===== src/rtl/zktc_uart_pkg.sv =====
// Shared UART constants and receiver FSM encoding for the zktc SoC.
// Build option UART_RX_PARITY_EN adds the PARITY state.
package zktc_uart_pkg;

    localparam int UART_DATA_BITS    = 8;
    localparam int UART_CLKS_PER_BIT = 868;

    typedef enum logic [2:0] {
        RX_IDLE   = 3'd0,
        RX_START  = 3'd1,
        RX_DATA   = 3'd2,
`ifdef UART_RX_PARITY_EN
        RX_PARITY = 3'd3,
`endif
        RX_STOP   = 3'd4
    } rx_state_e;

endpackage


===== src/rtl/uart_rx_fifo.sv =====
// First-word-fall-through FIFO for received bytes; pointers carry one extra
// wrap bit so full/empty come from comparing the MSBs.
module uart_rx_fifo #(
    parameter int DEPTH = 4,
    parameter int WIDTH = 8
) (
    input  logic             clk,
    input  logic             rstn,
    input  logic             push_i,
    input  logic [WIDTH-1:0] wr_data_i,
    input  logic             pop_i,
    output logic [WIDTH-1:0] rd_data_o,
    output logic             full_o,
    output logic             empty_o
);

    localparam int AW = $clog2(DEPTH);
    localparam logic [AW:0] PTR_ONE = 1;

    logic [WIDTH-1:0] mem_q [DEPTH];
    logic [AW:0]      wr_ptr_q;
    logic [AW:0]      rd_ptr_q;
    logic             do_push;
    logic             do_pop;

    assign empty_o = (wr_ptr_q == rd_ptr_q);
    assign full_o  = (wr_ptr_q[AW] != rd_ptr_q[AW]) &&
                     (wr_ptr_q[AW-1:0] == rd_ptr_q[AW-1:0]);

    // A pop frees the slot in the same cycle, so a push while full still lands.
    assign do_pop  = pop_i && !empty_o;
    assign do_push = push_i && (!full_o || do_pop);

    assign rd_data_o = empty_o ? '0 : mem_q[rd_ptr_q[AW-1:0]];

    always_ff @(posedge clk) begin
        if (do_push) begin
            mem_q[wr_ptr_q[AW-1:0]] <= wr_data_i;
        end
    end

    always_ff @(posedge clk or negedge rstn) begin
        if (!rstn) begin
            wr_ptr_q <= '0;
            rd_ptr_q <= '0;
        end else begin
            if (do_push) begin
                wr_ptr_q <= wr_ptr_q + PTR_ONE;
            end
            if (do_pop) begin
                rd_ptr_q <= rd_ptr_q + PTR_ONE;
            end
        end
    end

endmodule


===== src/rtl/uart_rx.sv =====
// 8N1 UART receiver with FWFT byte buffer and framing/overrun pulses.
// Build option UART_RX_PARITY_EN: even parity bit, parity_err port.
//   state  | meaning
//   IDLE   | line idle, waiting for synchronised falling edge
//   START  | half a bit in, confirm start bit or reject glitch
//   DATA   | sample 8 data bits LSB first at bit centre
//   PARITY | sample parity bit (option only)
//   STOP   | sample stop bit, push or report, back to IDLE
module uart_rx
    import zktc_uart_pkg::*;
#(
    parameter int CLKS_PER_BIT = UART_CLKS_PER_BIT,
    parameter int FIFO_DEPTH   = 4
) (
    input  logic                      clk,
    input  logic                      rstn,
    input  logic                      rxd,
    output logic [UART_DATA_BITS-1:0] rx_data,
    output logic                      rx_valid,
    input  logic                      rx_ready,
    output logic                      frame_err,
`ifdef UART_RX_PARITY_EN
    output logic                      parity_err,
`endif
    output logic                      overrun
);

    localparam int CW = $clog2(CLKS_PER_BIT);
    localparam int BW = $clog2(UART_DATA_BITS);
    localparam logic [CW-1:0] CNT_HALF = CW'(CLKS_PER_BIT / 2 - 1);
    localparam logic [CW-1:0] CNT_FULL = CW'(CLKS_PER_BIT - 1);
    localparam logic [BW-1:0] BIT_LAST = BW'(UART_DATA_BITS - 1);

    logic                      rxd_meta_q;
    logic                      rxd_sync_q;
    rx_state_e                 state_q;
    logic [CW-1:0]             cnt_q;
    logic [BW-1:0]             bit_cnt_q;
    logic [UART_DATA_BITS-1:0] shift_q;
    logic                      frame_err_q;
    logic                      overrun_q;
    logic                      par_bad;
    logic                      stop_tick;
    logic                      push;
    logic                      fifo_full;
    logic                      fifo_empty;

    always_ff @(posedge clk or negedge rstn) begin
        if (!rstn) begin
            rxd_meta_q <= 1'b1;
            rxd_sync_q <= 1'b1;
        end else begin
            rxd_meta_q <= rxd;
            rxd_sync_q <= rxd_meta_q;
        end
    end

`ifdef UART_RX_PARITY_EN
    logic par_bit_q;
    logic parity_err_q;
    assign par_bad    = ^{shift_q, par_bit_q};
    assign parity_err = parity_err_q;
`else
    assign par_bad = 1'b0;
`endif

    // The push strobe is decoded in the sample cycle so the byte is visible next cycle.
    assign stop_tick = (state_q == RX_STOP) && (cnt_q == CNT_FULL);
    assign push      = stop_tick && rxd_sync_q && !par_bad;

    always_ff @(posedge clk or negedge rstn) begin
        if (!rstn) begin
            state_q     <= RX_IDLE;
            cnt_q       <= '0;
            bit_cnt_q   <= '0;
            shift_q     <= '0;
            frame_err_q <= 1'b0;
            overrun_q   <= 1'b0;
`ifdef UART_RX_PARITY_EN
            par_bit_q    <= 1'b0;
            parity_err_q <= 1'b0;
`endif
        end else begin
            frame_err_q <= 1'b0;
            overrun_q   <= push && fifo_full && !rx_ready;
`ifdef UART_RX_PARITY_EN
            parity_err_q <= 1'b0;
`endif
            case (state_q)
                RX_IDLE: begin
                    if (!rxd_sync_q) begin
                        state_q <= RX_START;
                        cnt_q   <= '0;
                    end
                end
                RX_START: begin
                    if (cnt_q == CNT_HALF) begin
                        state_q   <= rxd_sync_q ? RX_IDLE : RX_DATA;
                        cnt_q     <= '0;
                        bit_cnt_q <= '0;
                    end else begin
                        cnt_q <= cnt_q + 1'b1;
                    end
                end
                RX_DATA: begin
                    if (cnt_q == CNT_FULL) begin
                        cnt_q     <= '0;
                        shift_q   <= {rxd_sync_q, shift_q[UART_DATA_BITS-1:1]};
                        bit_cnt_q <= bit_cnt_q + 1'b1;
                        if (bit_cnt_q == BIT_LAST) begin
`ifdef UART_RX_PARITY_EN
                            state_q <= RX_PARITY;
`else
                            state_q <= RX_STOP;
`endif
                        end
                    end else begin
                        cnt_q <= cnt_q + 1'b1;
                    end
                end
`ifdef UART_RX_PARITY_EN
                RX_PARITY: begin
                    if (cnt_q == CNT_FULL) begin
                        cnt_q     <= '0;
                        par_bit_q <= rxd_sync_q;
                        state_q   <= RX_STOP;
                    end else begin
                        cnt_q <= cnt_q + 1'b1;
                    end
                end
`endif
                RX_STOP: begin
                    if (stop_tick) begin
                        cnt_q       <= '0;
                        state_q     <= RX_IDLE;
                        frame_err_q <= !rxd_sync_q;
`ifdef UART_RX_PARITY_EN
                        parity_err_q <= par_bad;
`endif
                    end else begin
                        cnt_q <= cnt_q + 1'b1;
                    end
                end
                default: state_q <= RX_IDLE;
            endcase
        end
    end

    uart_rx_fifo #(
        .DEPTH (FIFO_DEPTH),
        .WIDTH (UART_DATA_BITS)
    ) u_fifo (
        .clk       (clk),
        .rstn      (rstn),
        .push_i    (push),
        .wr_data_i (shift_q),
        .pop_i     (rx_ready),
        .rd_data_o (rx_data),
        .full_o    (fifo_full),
        .empty_o   (fifo_empty)
    );

    assign rx_valid  = !fifo_empty;
    assign frame_err = frame_err_q;
    assign overrun   = overrun_q;

endmodule


===== config.mk =====
export PLATFORM = asap7
export DESIGN_NAME = uart_rx
export DESIGN_NICKNAME = d
export VERILOG_FILES = /design/src/rtl/zktc_uart_pkg.sv /design/src/rtl/uart_rx_fifo.sv /design/src/rtl/uart_rx.sv
export SDC_FILE = /design/constraint.sdc
export NUM_CORES = 1
export LEC_CHECK = 0
export CAP_MARGIN = 20
export CORE_MARGIN = 1.2
export CORE_UTILIZATION = 55
export CORNER = TC
export DETAILED_ROUTE_END_ITERATION = 7
export DONT_BUFFER_PORTS = 1
export MAX_ROUTING_LAYER = M5
export PLACE_DENSITY = 0.73
export SLEW_MARGIN = 20
export SYNTH_ARGS = -nofsm -noshare
export SYNTH_HDL_FRONTEND = slang
export SYNTH_HIERARCHICAL = 1
export SYNTH_MINIMUM_KEEP_SIZE = 0
export SYNTH_SLANG_ARGS = --single-unit
export TNS_END_PERCENT = 50

===== constraint.sdc =====
# times in ps, capacitances in fF
create_clock -name clk -period 615 [get_ports clk]
set_input_delay 153.75 -clock clk [delete_from_list [all_inputs] [get_ports clk]]
set_output_delay 153.75 -clock clk [all_outputs]
set_load 2 [all_outputs]

==> run_summary.xml, run 1 <==
<?xml version="1.0" encoding="UTF-8"?>
<metrics>
  <group name="status">
    <metric name="outcome" unit="">completed</metric>
  </group>
  <group name="sta">
    <metric name="rsz0062_at_grt" unit="">false</metric>
    <metric name="worst_slew_margin_rel" unit="">0.2886</metric>
    <metric name="setup_tns" unit="ps">0</metric>
    <metric name="share_of_the_cycle_needed_by_the_critical_path_after_routing" unit="">0.7730</metric>
    <metric name="hold_viol_final" unit="">0</metric>
    <metric name="tightestPinTransition" unit="ps">227.6</metric>
    <metric name="timing.final.setup_violations" unit="">0</metric>
    <metric name="layout_min_cycle_time" unit="ps">475.4</metric>
    <metric name="timing.final.max_slew_violations" unit="">0</metric>
    <metric name="fin_worst_skew" unit="ps">6.936</metric>
    <metric name="final_critical_path_setup_slack" unit="ps">139.6</metric>
    <metric name="maxClockFrequency" unit="MHz">2104</metric>
  </group>
  <group name="detailed_routing">
    <metric name="top_layer_used" unit="">M5</metric>
    <metric name="detailedRoute.firstIterationViolations" unit="">172</metric>
    <metric name="totalWireLength" unit="um">879</metric>
    <metric name="ant_nets" unit="">0</metric>
    <metric name="detail_route.first_pass.iterations" unit="">3</metric>
    <metric name="dr_wl_m3" unit="um">424</metric>
    <metric name="via_per_inst" unit="">6.912</metric>
    <metric name="m2_wire_length" unit="um">362</metric>
    <metric name="routedWlPerCell" unit="um">1.794</metric>
    <metric name="remaining_drc_errors" unit="">0</metric>
    <metric name="wl_m4" unit="um">77</metric>
    <metric name="vias" unit="">3387</metric>
  </group>
  <group name="clocking">
    <metric name="cts.sink_count" unit="">66</metric>
    <metric name="cts.repair.resized" unit="">0</metric>
    <metric name="cts_setup_buffers" unit="">0</metric>
    <metric name="hold_buffers" unit="">0</metric>
    <metric name="clkLatencyLatePin" unit="ps">65</metric>
    <metric name="clk_pin_slew" unit="ps">40</metric>
    <metric name="tritoncts" unit="">done</metric>
    <metric name="clock_tree.root_cell" unit="">BUFx2_ASAP7_75t_R</metric>
    <metric name="clk_path_buf_depth" unit="">2</metric>
    <metric name="cts-buffers-inserted" unit="">9</metric>
    <metric name="cts_htree_levels" unit="">3</metric>
  </group>
  <group name="layout">
    <metric name="post_route_cells_drive_above_1_share" unit="">0.2786</metric>
    <metric name="antenna-diode-count" unit="">0</metric>
    <metric name="nets" unit="">419</metric>
    <metric name="layout.filler_cells" unit="">481</metric>
    <metric name="post_layout_utilization_of_the_core" unit="">0.5998</metric>
    <metric name="area_growth_syn_to_layout" unit="%">4.540</metric>
    <metric name="seqCellArea" unit="um2">22.22</metric>
    <metric name="multi_input_comb_area" unit="um2">24.79</metric>
  </group>
  <group name="yosys">
    <metric name="yosys.cell_count.top_type" unit="">INVx1_ASAP7_75t_R</metric>
    <metric name="mappedNetlistArea" unit="um2">53.00</metric>
    <metric name="postSynth.topFlopCell" unit="">DFFASRHQNx1_ASAP7_75t_R</metric>
    <metric name="netlist_top_cells_area" unit="">DFFASRHQNx1_ASAP7_75t_R (24%), DFFHQNx1_ASAP7_75t_R (18%), OA21x2_ASAP7_75t_R (6.2%)</metric>
    <metric name="synth-seq-area-share" unit="">0.4193</metric>
    <metric name="synth.lib_cells_used.distinct" unit="">41</metric>
    <metric name="synth.top_cell.area_share" unit="">0.2432</metric>
    <metric name="synth_adder_area_share" unit="">0.002476</metric>
    <metric name="synth_comb_area_leader" unit="">simple AND/OR/NAND/NOR gates</metric>
    <metric name="ys_ff_latch" unit="">66</metric>
    <metric name="synth-simple-area-share" unit="">0.2234</metric>
    <metric name="proportion_of_register_bits_with_asynchronous_set_or_reset_after_synthesis" unit="">0.5152</metric>
    <metric name="synth_compound_area_frac" unit="">0.2080</metric>
    <metric name="synth_cells" unit="">396</metric>
    <metric name="syn_avg_cell_area" unit="um2">0.1338</metric>
    <metric name="yosys.area_share.xor_xnor" unit="">0.03384</metric>
    <metric name="post_synth_most_frequent_cells" unit="">INVx1_ASAP7_75t_R (67), DFFASRHQNx1_ASAP7_75t_R (34), AND3x1_ASAP7_75t_R (33)</metric>
    <metric name="synthDominantAreaCellType" unit="">DFFASRHQNx1_ASAP7_75t_R</metric>
    <metric name="synth_warnings" unit="">33</metric>
  </group>
  <group name="die">
    <metric name="initial_core_util" unit="">0.5738</metric>
    <metric name="chipWidth" unit="um">12.22</metric>
    <metric name="die_y" unit="um">12.22</metric>
    <metric name="die_area" unit="um2">149.2</metric>
    <metric name="io_pins" unit="">15</metric>
    <metric name="fp.coreArea" unit="um2">92.36</metric>
    <metric name="placement_rows" unit="">35</metric>
  </group>
  <group name="power_and_ir_drop">
    <metric name="swShare" unit="">0.3663</metric>
    <metric name="comb_power_share" unit="">0.310</metric>
    <metric name="cellInternalPower" unit="W">0.0001847</metric>
    <metric name="seq_power_share" unit="">0.385</metric>
    <metric name="clock_power_share" unit="">0.305</metric>
    <metric name="power_leakage" unit="nW">46.89</metric>
    <metric name="power.net_switching" unit="W">0.0001068</metric>
    <metric name="worst_ir_drop_vdd" unit="mV">3.294</metric>
    <metric name="power.density" unit="nW/um2">5261</metric>
  </group>
  <group name="grt">
    <metric name="global_route.overflow_total" unit="">0</metric>
    <metric name="grt_max_degree" unit="">37</metric>
    <metric name="grt_usage" unit="">0.09511</metric>
    <metric name="first_pass_grt_wire_length" unit="um">1429</metric>
    <metric name="grt_pass1_vias" unit="">3036</metric>
  </group>
  <group name="setup_path">
    <metric name="path_class" unit="">reg2out</metric>
    <metric name="rrSetupSlack" unit="ps">216</metric>
    <metric name="setup.worst_path.end_class" unit="">output port</metric>
    <metric name="reg2reg_depth" unit="">8</metric>
    <metric name="cp_arrival" unit="ps">322</metric>
    <metric name="timing.critical_path.from" unit="">u_fifo/rd_ptr_q[1]$_DFFE_PN0P_</metric>
    <metric name="cp.required" unit="ps">461</metric>
    <metric name="critical_path.reg2reg.startpoint" unit="">cnt_q[1]$_DFFE_PN0P_</metric>
    <metric name="endpoint" unit="">rx_data[7]</metric>
    <metric name="startpoint_type" unit="">flop</metric>
    <metric name="cp_max_fo" unit="">36</metric>
    <metric name="reg2reg_to" unit="">u_fifo/wr_ptr_q[2]$_DFFE_PN0P_</metric>
  </group>
  <group name="min_path">
    <metric name="min_delay_worst_type" unit="">reg2reg</metric>
  </group>
  <group name="place">
    <metric name="placement.io_buffers" unit="">0</metric>
    <metric name="place_congestion" unit="">0.6255</metric>
    <metric name="dp.final_hpwl" unit="um">613.4</metric>
    <metric name="dpl_worst_slack" unit="ps">217.3</metric>
  </group>
  <group name="job">
    <metric name="max_cap_viol_count" unit="">0</metric>
  </group>
</metrics>
[critical path, cell delays in order (launching register included)]
cell	delay, ps
DFFASRHQNx1_ASAP7_75t_R	63
BUFx3_ASAP7_75t_R	50
XOR2x1_ASAP7_75t_R	40
OR3x1_ASAP7_75t_R	61
OA21x2_ASAP7_75t_R	36
[worst min-delay path by stage]
stage	startpoint	endpoint	cells past startpoint
6_report	rxd_meta_q$_DFF_PN1_	rxd_sync_q$_DFF_PN1_	1
2_1_floorplan	rxd_meta_q$_DFF_PN1_	rxd_sync_q$_DFF_PN1_	1
4_1_cts	rxd_meta_q$_DFF_PN1_	rxd_sync_q$_DFF_PN1_	1
3_3_place_gp	rxd_meta_q$_DFF_PN1_	rxd_sync_q$_DFF_PN1_	1
5_1_grt	rxd_meta_q$_DFF_PN1_	rxd_sync_q$_DFF_PN1_	1
3_5_place_dp	rxd_meta_q$_DFF_PN1_	rxd_sync_q$_DFF_PN1_	1
[routing by layer]
metal / track usage / vias up
M7: - / -
M6: - / 0
M5: 0.01508 / 0
M4: 0.02209 / 21
M3: 0.1394 / 173
M2: 0.1804 / 1864
M1: - / 1329
[per-stage QoR]
stage	cells	total power, W	instance area [um2]	hold WS (ps)
3_3_place_gp	474	0.0002055	53.55	47.39
5_1_grt	490	0.0003003	55.40	46.41
3_5_place_dp	474	0.0002069	53.55	47.63
6_report	490	0.0002915	55.40	44.58
2_1_floorplan	428	0.0002114	54.40	46.63
4_1_cts	490	0.0002922	55.40	45.32
[sequential cells by signal (all words and copies together) (netlist names)]
signal           cells
u_fifo/mem_q        32
cnt_q               10
shift_q              8
bit_cnt_q            3
state_q              3
u_fifo/rd_ptr_q      3
u_fifo/wr_ptr_q      3
frame_err            1
overrun              1
rxd_meta_q           1
rxd_sync_q           1
[cells in the final DEF, fill, tap and decap left out, types with 2 or more instances in the layout]
cell type                count
INVx1_ASAP7_75t_R           67
DFFASRHQNx1_ASAP7_75t_R     34
TIEHIx1_ASAP7_75t_R         34
AND3x1_ASAP7_75t_R          33
OA21x2_ASAP7_75t_R          32
DFFHQNx1_ASAP7_75t_R        32
NAND2x1_ASAP7_75t_R         30
OA211x2_ASAP7_75t_R         20
AO21x2_ASAP7_75t_R          20
OR3x1_ASAP7_75t_R           14
NOR2x1_ASAP7_75t_R          14
AO21x1_ASAP7_75t_R          10
BUFx2_ASAP7_75t_R            9
OR4x1_ASAP7_75t_R            6
XNOR2x2_ASAP7_75t_R          6
AND4x1_ASAP7_75t_R           5
AO221x1_ASAP7_75t_R          5
OR2x2_ASAP7_75t_R            4
XOR2x2_ASAP7_75t_R           3
AND2x2_ASAP7_75t_R           3
OAI21x1_ASAP7_75t_R          3
OAI22x1_ASAP7_75t_R          3
AO22x1_ASAP7_75t_R           3
INVx3_ASAP7_75t_R            3
NAND2x2_ASAP7_75t_R          3
NOR2x2_ASAP7_75t_R           2
AND5x1_ASAP7_75t_R           2
OR5x1_ASAP7_75t_R            2
OR4x2_ASAP7_75t_R            2
AOI21x1_ASAP7_75t_R          2
[power by group through the flow]
stage	sequential, W	clock, W	combinational [W]
finish	0.000112	0.0000890	0.0000903
global route	0.000112	0.0000936	0.0000944
floorplan	0.000114	0	0.0000970
detailed placement	0.000117	0	0.0000904
CTS	0.000112	0.0000896	0.0000905
global placement	0.000117	0	0.0000890
[cell type report]
class                   instances  share of cell area
clock buffers                  10             0.01974
clock inverters                 6             0.01368
inverters                      67             0.05289
multi-input cells             236              0.4474
flip-flops and latches         66              0.4011
well taps                      70             0.03684
tie cells                      34             0.02684
repair buffers                  1            0.001579
[logic make-up after synthesis]
logic type,after synthesis
simple gates,124
compound gates,100
buf+inv,92
flops,66
xor+xnor,11
other cells,2
fa+ha+maj,1
No activity file was read; power rests on OpenSTA's default activity.
==> inputs of run 2 (changes only) <==
PLACE_DENSITY = 0.76   (was 0.73)
clock period = 383 ps   (was 615 ps; I/O delays follow)
==> run 2 against run 1 <==
Net effect:
- non-clock buffer count rose by 20
- total power rose by 64%
- utilization rose by 1.7 points
- largest cell class unchanged
- design area rose by 2.8%
- global-route usage rose by 0.85 points
- combinational power rose by 81%
- routed wire length rose by 9.2%
- clock power rose by 55%
- die area did not move
- critical path depth did not move
==> run_summary.xml, run 2 (synthesized netlist as in run 1, its figures left out) <==
<?xml version="1.0" encoding="UTF-8"?>
<metrics>
  <group name="die">
    <metric name="chipWidth" unit="um">12.22</metric>
    <metric name="initial_core_util" unit="">0.5738</metric>
    <metric name="die_area" unit="um2">149.2</metric>
    <metric name="io_pins" unit="">15</metric>
    <metric name="die_y" unit="um">12.22</metric>
    <metric name="fp.coreArea" unit="um2">92.36</metric>
    <metric name="placement_rows" unit="">35</metric>
  </group>
  <group name="place">
    <metric name="placement.io_buffers" unit="">0</metric>
    <metric name="place_congestion" unit="">0.6692</metric>
    <metric name="numPlacedInstances" unit="">488</metric>
    <metric name="dp.final_hpwl" unit="um">649.5</metric>
  </group>
  <group name="sta">
    <metric name="timing.final.max_slew_violations" unit="">0</metric>
    <metric name="setup_tns" unit="ps">0</metric>
    <metric name="fin_worst_skew" unit="ps">6.393</metric>
    <metric name="timing.final.setup_violations" unit="">0</metric>
    <metric name="share_of_the_cycle_needed_by_the_critical_path_after_routing" unit="">0.9643</metric>
    <metric name="layout_min_cycle_time" unit="ps">369.3</metric>
    <metric name="maxClockFrequency" unit="MHz">2708</metric>
    <metric name="worst_slew_margin_rel" unit="">0.6890</metric>
    <metric name="tightestPinTransition" unit="ps">99.53</metric>
    <metric name="rsz0062_at_grt" unit="">false</metric>
    <metric name="hold_viol_final" unit="">0</metric>
  </group>
  <group name="setup_path">
    <metric name="cp_max_fo" unit="">20</metric>
    <metric name="cp_slowest_cell" unit="">DFFASRHQNx1_ASAP7_75t_R</metric>
    <metric name="cp.required" unit="ps">287</metric>
    <metric name="cp.buffers_inverters" unit="">1</metric>
    <metric name="reg2reg_to" unit="">u_fifo/wr_ptr_q[2]$_DFFE_PN0P_</metric>
    <metric name="timing.critical_path.max_delay_family" unit="">flip-flops</metric>
    <metric name="critical_path.reg2reg.startpoint" unit="">cnt_q[7]$_DFFE_PN0P_</metric>
    <metric name="worst_path_largest_cell_delay" unit="ps">76</metric>
    <metric name="setup.worst_path.end_class" unit="">output port</metric>
    <metric name="startpoint_type" unit="">flop</metric>
    <metric name="critical_path.cell_chain" unit="">BUFx3 &gt; NAND2x1 &gt; OA211x2 &gt; OA21x2</metric>
    <metric name="cp_arrival" unit="ps">274</metric>
    <metric name="path_class" unit="">reg2out</metric>
    <metric name="reg2reg_depth" unit="">8</metric>
    <metric name="rrSetupSlack" unit="ps">20</metric>
  </group>
  <group name="power_and_ir_drop">
    <metric name="seq_power_share" unit="">0.372</metric>
    <metric name="swShare" unit="">0.3660</metric>
    <metric name="worst_ir_drop_vdd" unit="mV">4.871</metric>
    <metric name="power.density" unit="nW/um2">8417</metric>
    <metric name="comb_power_share" unit="">0.340</metric>
    <metric name="cellInternalPower" unit="W">0.0003039</metric>
    <metric name="power.net_switching" unit="W">0.0001754</metric>
    <metric name="power_leakage" unit="nW">50.24</metric>
    <metric name="clock_power_share" unit="">0.289</metric>
  </group>
  <group name="detailed_routing">
    <metric name="ant_nets" unit="">0</metric>
    <metric name="vias" unit="">3548</metric>
    <metric name="via_per_inst" unit="">6.943</metric>
    <metric name="routedWlPerCell" unit="um">1.879</metric>
    <metric name="detail_route.first_pass.iterations" unit="">4</metric>
    <metric name="detailedRoute.firstIterationViolations" unit="">79</metric>
    <metric name="remaining_drc_errors" unit="">0</metric>
    <metric name="totalWireLength" unit="um">960</metric>
  </group>
  <group name="grt">
    <metric name="global_route.overflow_total" unit="">0</metric>
    <metric name="grt_pass1_vias" unit="">3134</metric>
    <metric name="grt_usage" unit="">0.1036</metric>
    <metric name="grt_max_degree" unit="">29</metric>
    <metric name="first_pass_grt_wire_length" unit="um">1541</metric>
  </group>
  <group name="clocking">
    <metric name="cts-buffers-inserted" unit="">9</metric>
    <metric name="clkLatencyLatePin" unit="ps">64</metric>
    <metric name="clock_tree.root_cell" unit="">BUFx2_ASAP7_75t_R</metric>
    <metric name="clk_path_buf_depth" unit="">2</metric>
    <metric name="cts_htree_levels" unit="">3</metric>
    <metric name="cts.sink_count" unit="">66</metric>
    <metric name="tritoncts" unit="">done</metric>
    <metric name="clk_pin_slew" unit="ps">34</metric>
  </group>
  <group name="status">
    <metric name="outcome" unit="">completed</metric>
  </group>
  <group name="layout">
    <metric name="layout.filler_cells" unit="">480</metric>
    <metric name="largest_reg_flops" unit="">32</metric>
    <metric name="final_cell_count_no_fill" unit="">511</metric>
    <metric name="area_growth_syn_to_layout" unit="%">7.456</metric>
    <metric name="most_common_library_cell_in_the_layout_ignoring_fill_and_taps" unit="">INVx1_ASAP7_75t_R</metric>
    <metric name="post_route_cells_drive_above_1_share" unit="">0.3152</metric>
    <metric name="antenna-diode-count" unit="">0</metric>
    <metric name="nets" unit="">440</metric>
    <metric name="most-common-layout-cells" unit="">INVx1_ASAP7_75t_R (67), DFFASRHQNx1_ASAP7_75t_R (34), TIEHIx1_ASAP7_75t_R (34), AND3x1_ASAP7_75t_R (33)</metric>
  </group>
  <group name="min_path">
    <metric name="hold_path_startpoint" unit="">rxd</metric>
    <metric name="worst_hold_path.endpoint" unit="">rxd_meta_q$_DFF_PN1_</metric>
    <metric name="min_delay_path_depth" unit="">0</metric>
    <metric name="min_delay_worst_type" unit="">in2reg</metric>
  </group>
  <group name="job">
    <metric name="max_cap_viol_count" unit="">0</metric>
  </group>
</metrics>
[run 2: worst max-delay path by stage]
stage,endpoint,from,depth (start not counted),slack [ps]
6_report,rx_data[6],u_fifo/rd_ptr_q[1]$_DFFE_PN0P_,4,14
5_1_grt,rx_data[3],u_fifo/rd_ptr_q[1]$_DFFE_PN0P_,4,0.3
4_1_cts,rx_data[1],u_fifo/rd_ptr_q[0]$_DFFE_PN0P_,4,2
3_5_place_dp,u_fifo/wr_ptr_q[2]$_DFFE_PN0P_,cnt_q[7]$_DFFE_PN0P_,8,21
3_3_place_gp,u_fifo/wr_ptr_q[2]$_DFFE_PN0P_,cnt_q[7]$_DFFE_PN0P_,8,28
2_1_floorplan,u_fifo/wr_ptr_q[2]$_DFFE_PN0P_,cnt_q[3]$_DFFE_PN0P_,9,32
[run 2: power groups by stage]
stage / clock [W] / combinational, W / sequential, W
detailed placement: 0 / 0.000155 / 0.000185
floorplan: 0 / 0.000156 / 0.000184
CTS: 0.000139 / 0.000157 / 0.000178
finish: 0.000138 / 0.000163 / 0.000178
global placement: 0 / 0.000155 / 0.000185
global route: 0.000146 / 0.000170 / 0.000179
[run 2: timing repair]
action / 4_1_cts / 5_1_grt
setup buffers: 1 / 1
pin swaps: 0 / 1
setup endpoints to repair: 9 / 10
cloned: 0 / 1
resized for setup: 1 / 1
hold endpoints to repair: 8 / 22
hold buffers: 2 / 2
[run 2: routing by layer]
metal  vias up  GRT usage  part of all wire  wire (um)
M1        1371          -                 -          -
M2        1911     0.2024              0.40        388
M3         245     0.1465              0.47        452
M4          21    0.02288              0.11        106
M5           0    0.01810             0.015         14
M6           0          -                 0          0
M7           -          -                 0          0
[run 2: per-stage QoR]
step	hold WS [ps]	setup slack (ps)	total power (W)	area, um2	utilization
finish	9.791	13.66	0.0004794	56.95	0.6166
global route	1.090	0.2729	0.0004946	56.95	0.6166
CTS	0.4719	1.992	0.0004744	56.61	0.6129
detailed placement	47.18	20.62	0.0003406	54.78	0.5931
global placement	47.69	27.85	0.0003400	54.78	0.5931
floorplan	46.63	32.49	0.0003394	54.40	-
[run 2: layout make-up]
| class | count | area, um2 | share of cell area |
|---|---|---|---|
| well taps | 70 | 2.041 | 0.03584 |
| repair buffers | 21 | 1.779 | 0.03123 |
| tie cells | 34 | 1.487 | 0.02611 |
| clock buffers | 11 | 1.166 | 0.02048 |
| flip-flops and latches | 66 | 22.22 | 0.3902 |
| multi-input cells | 237 | 24.90 | 0.4373 |
| inverters | 67 | 2.931 | 0.05146 |
| clock inverters | 5 | 0.4228 | 0.007424 |
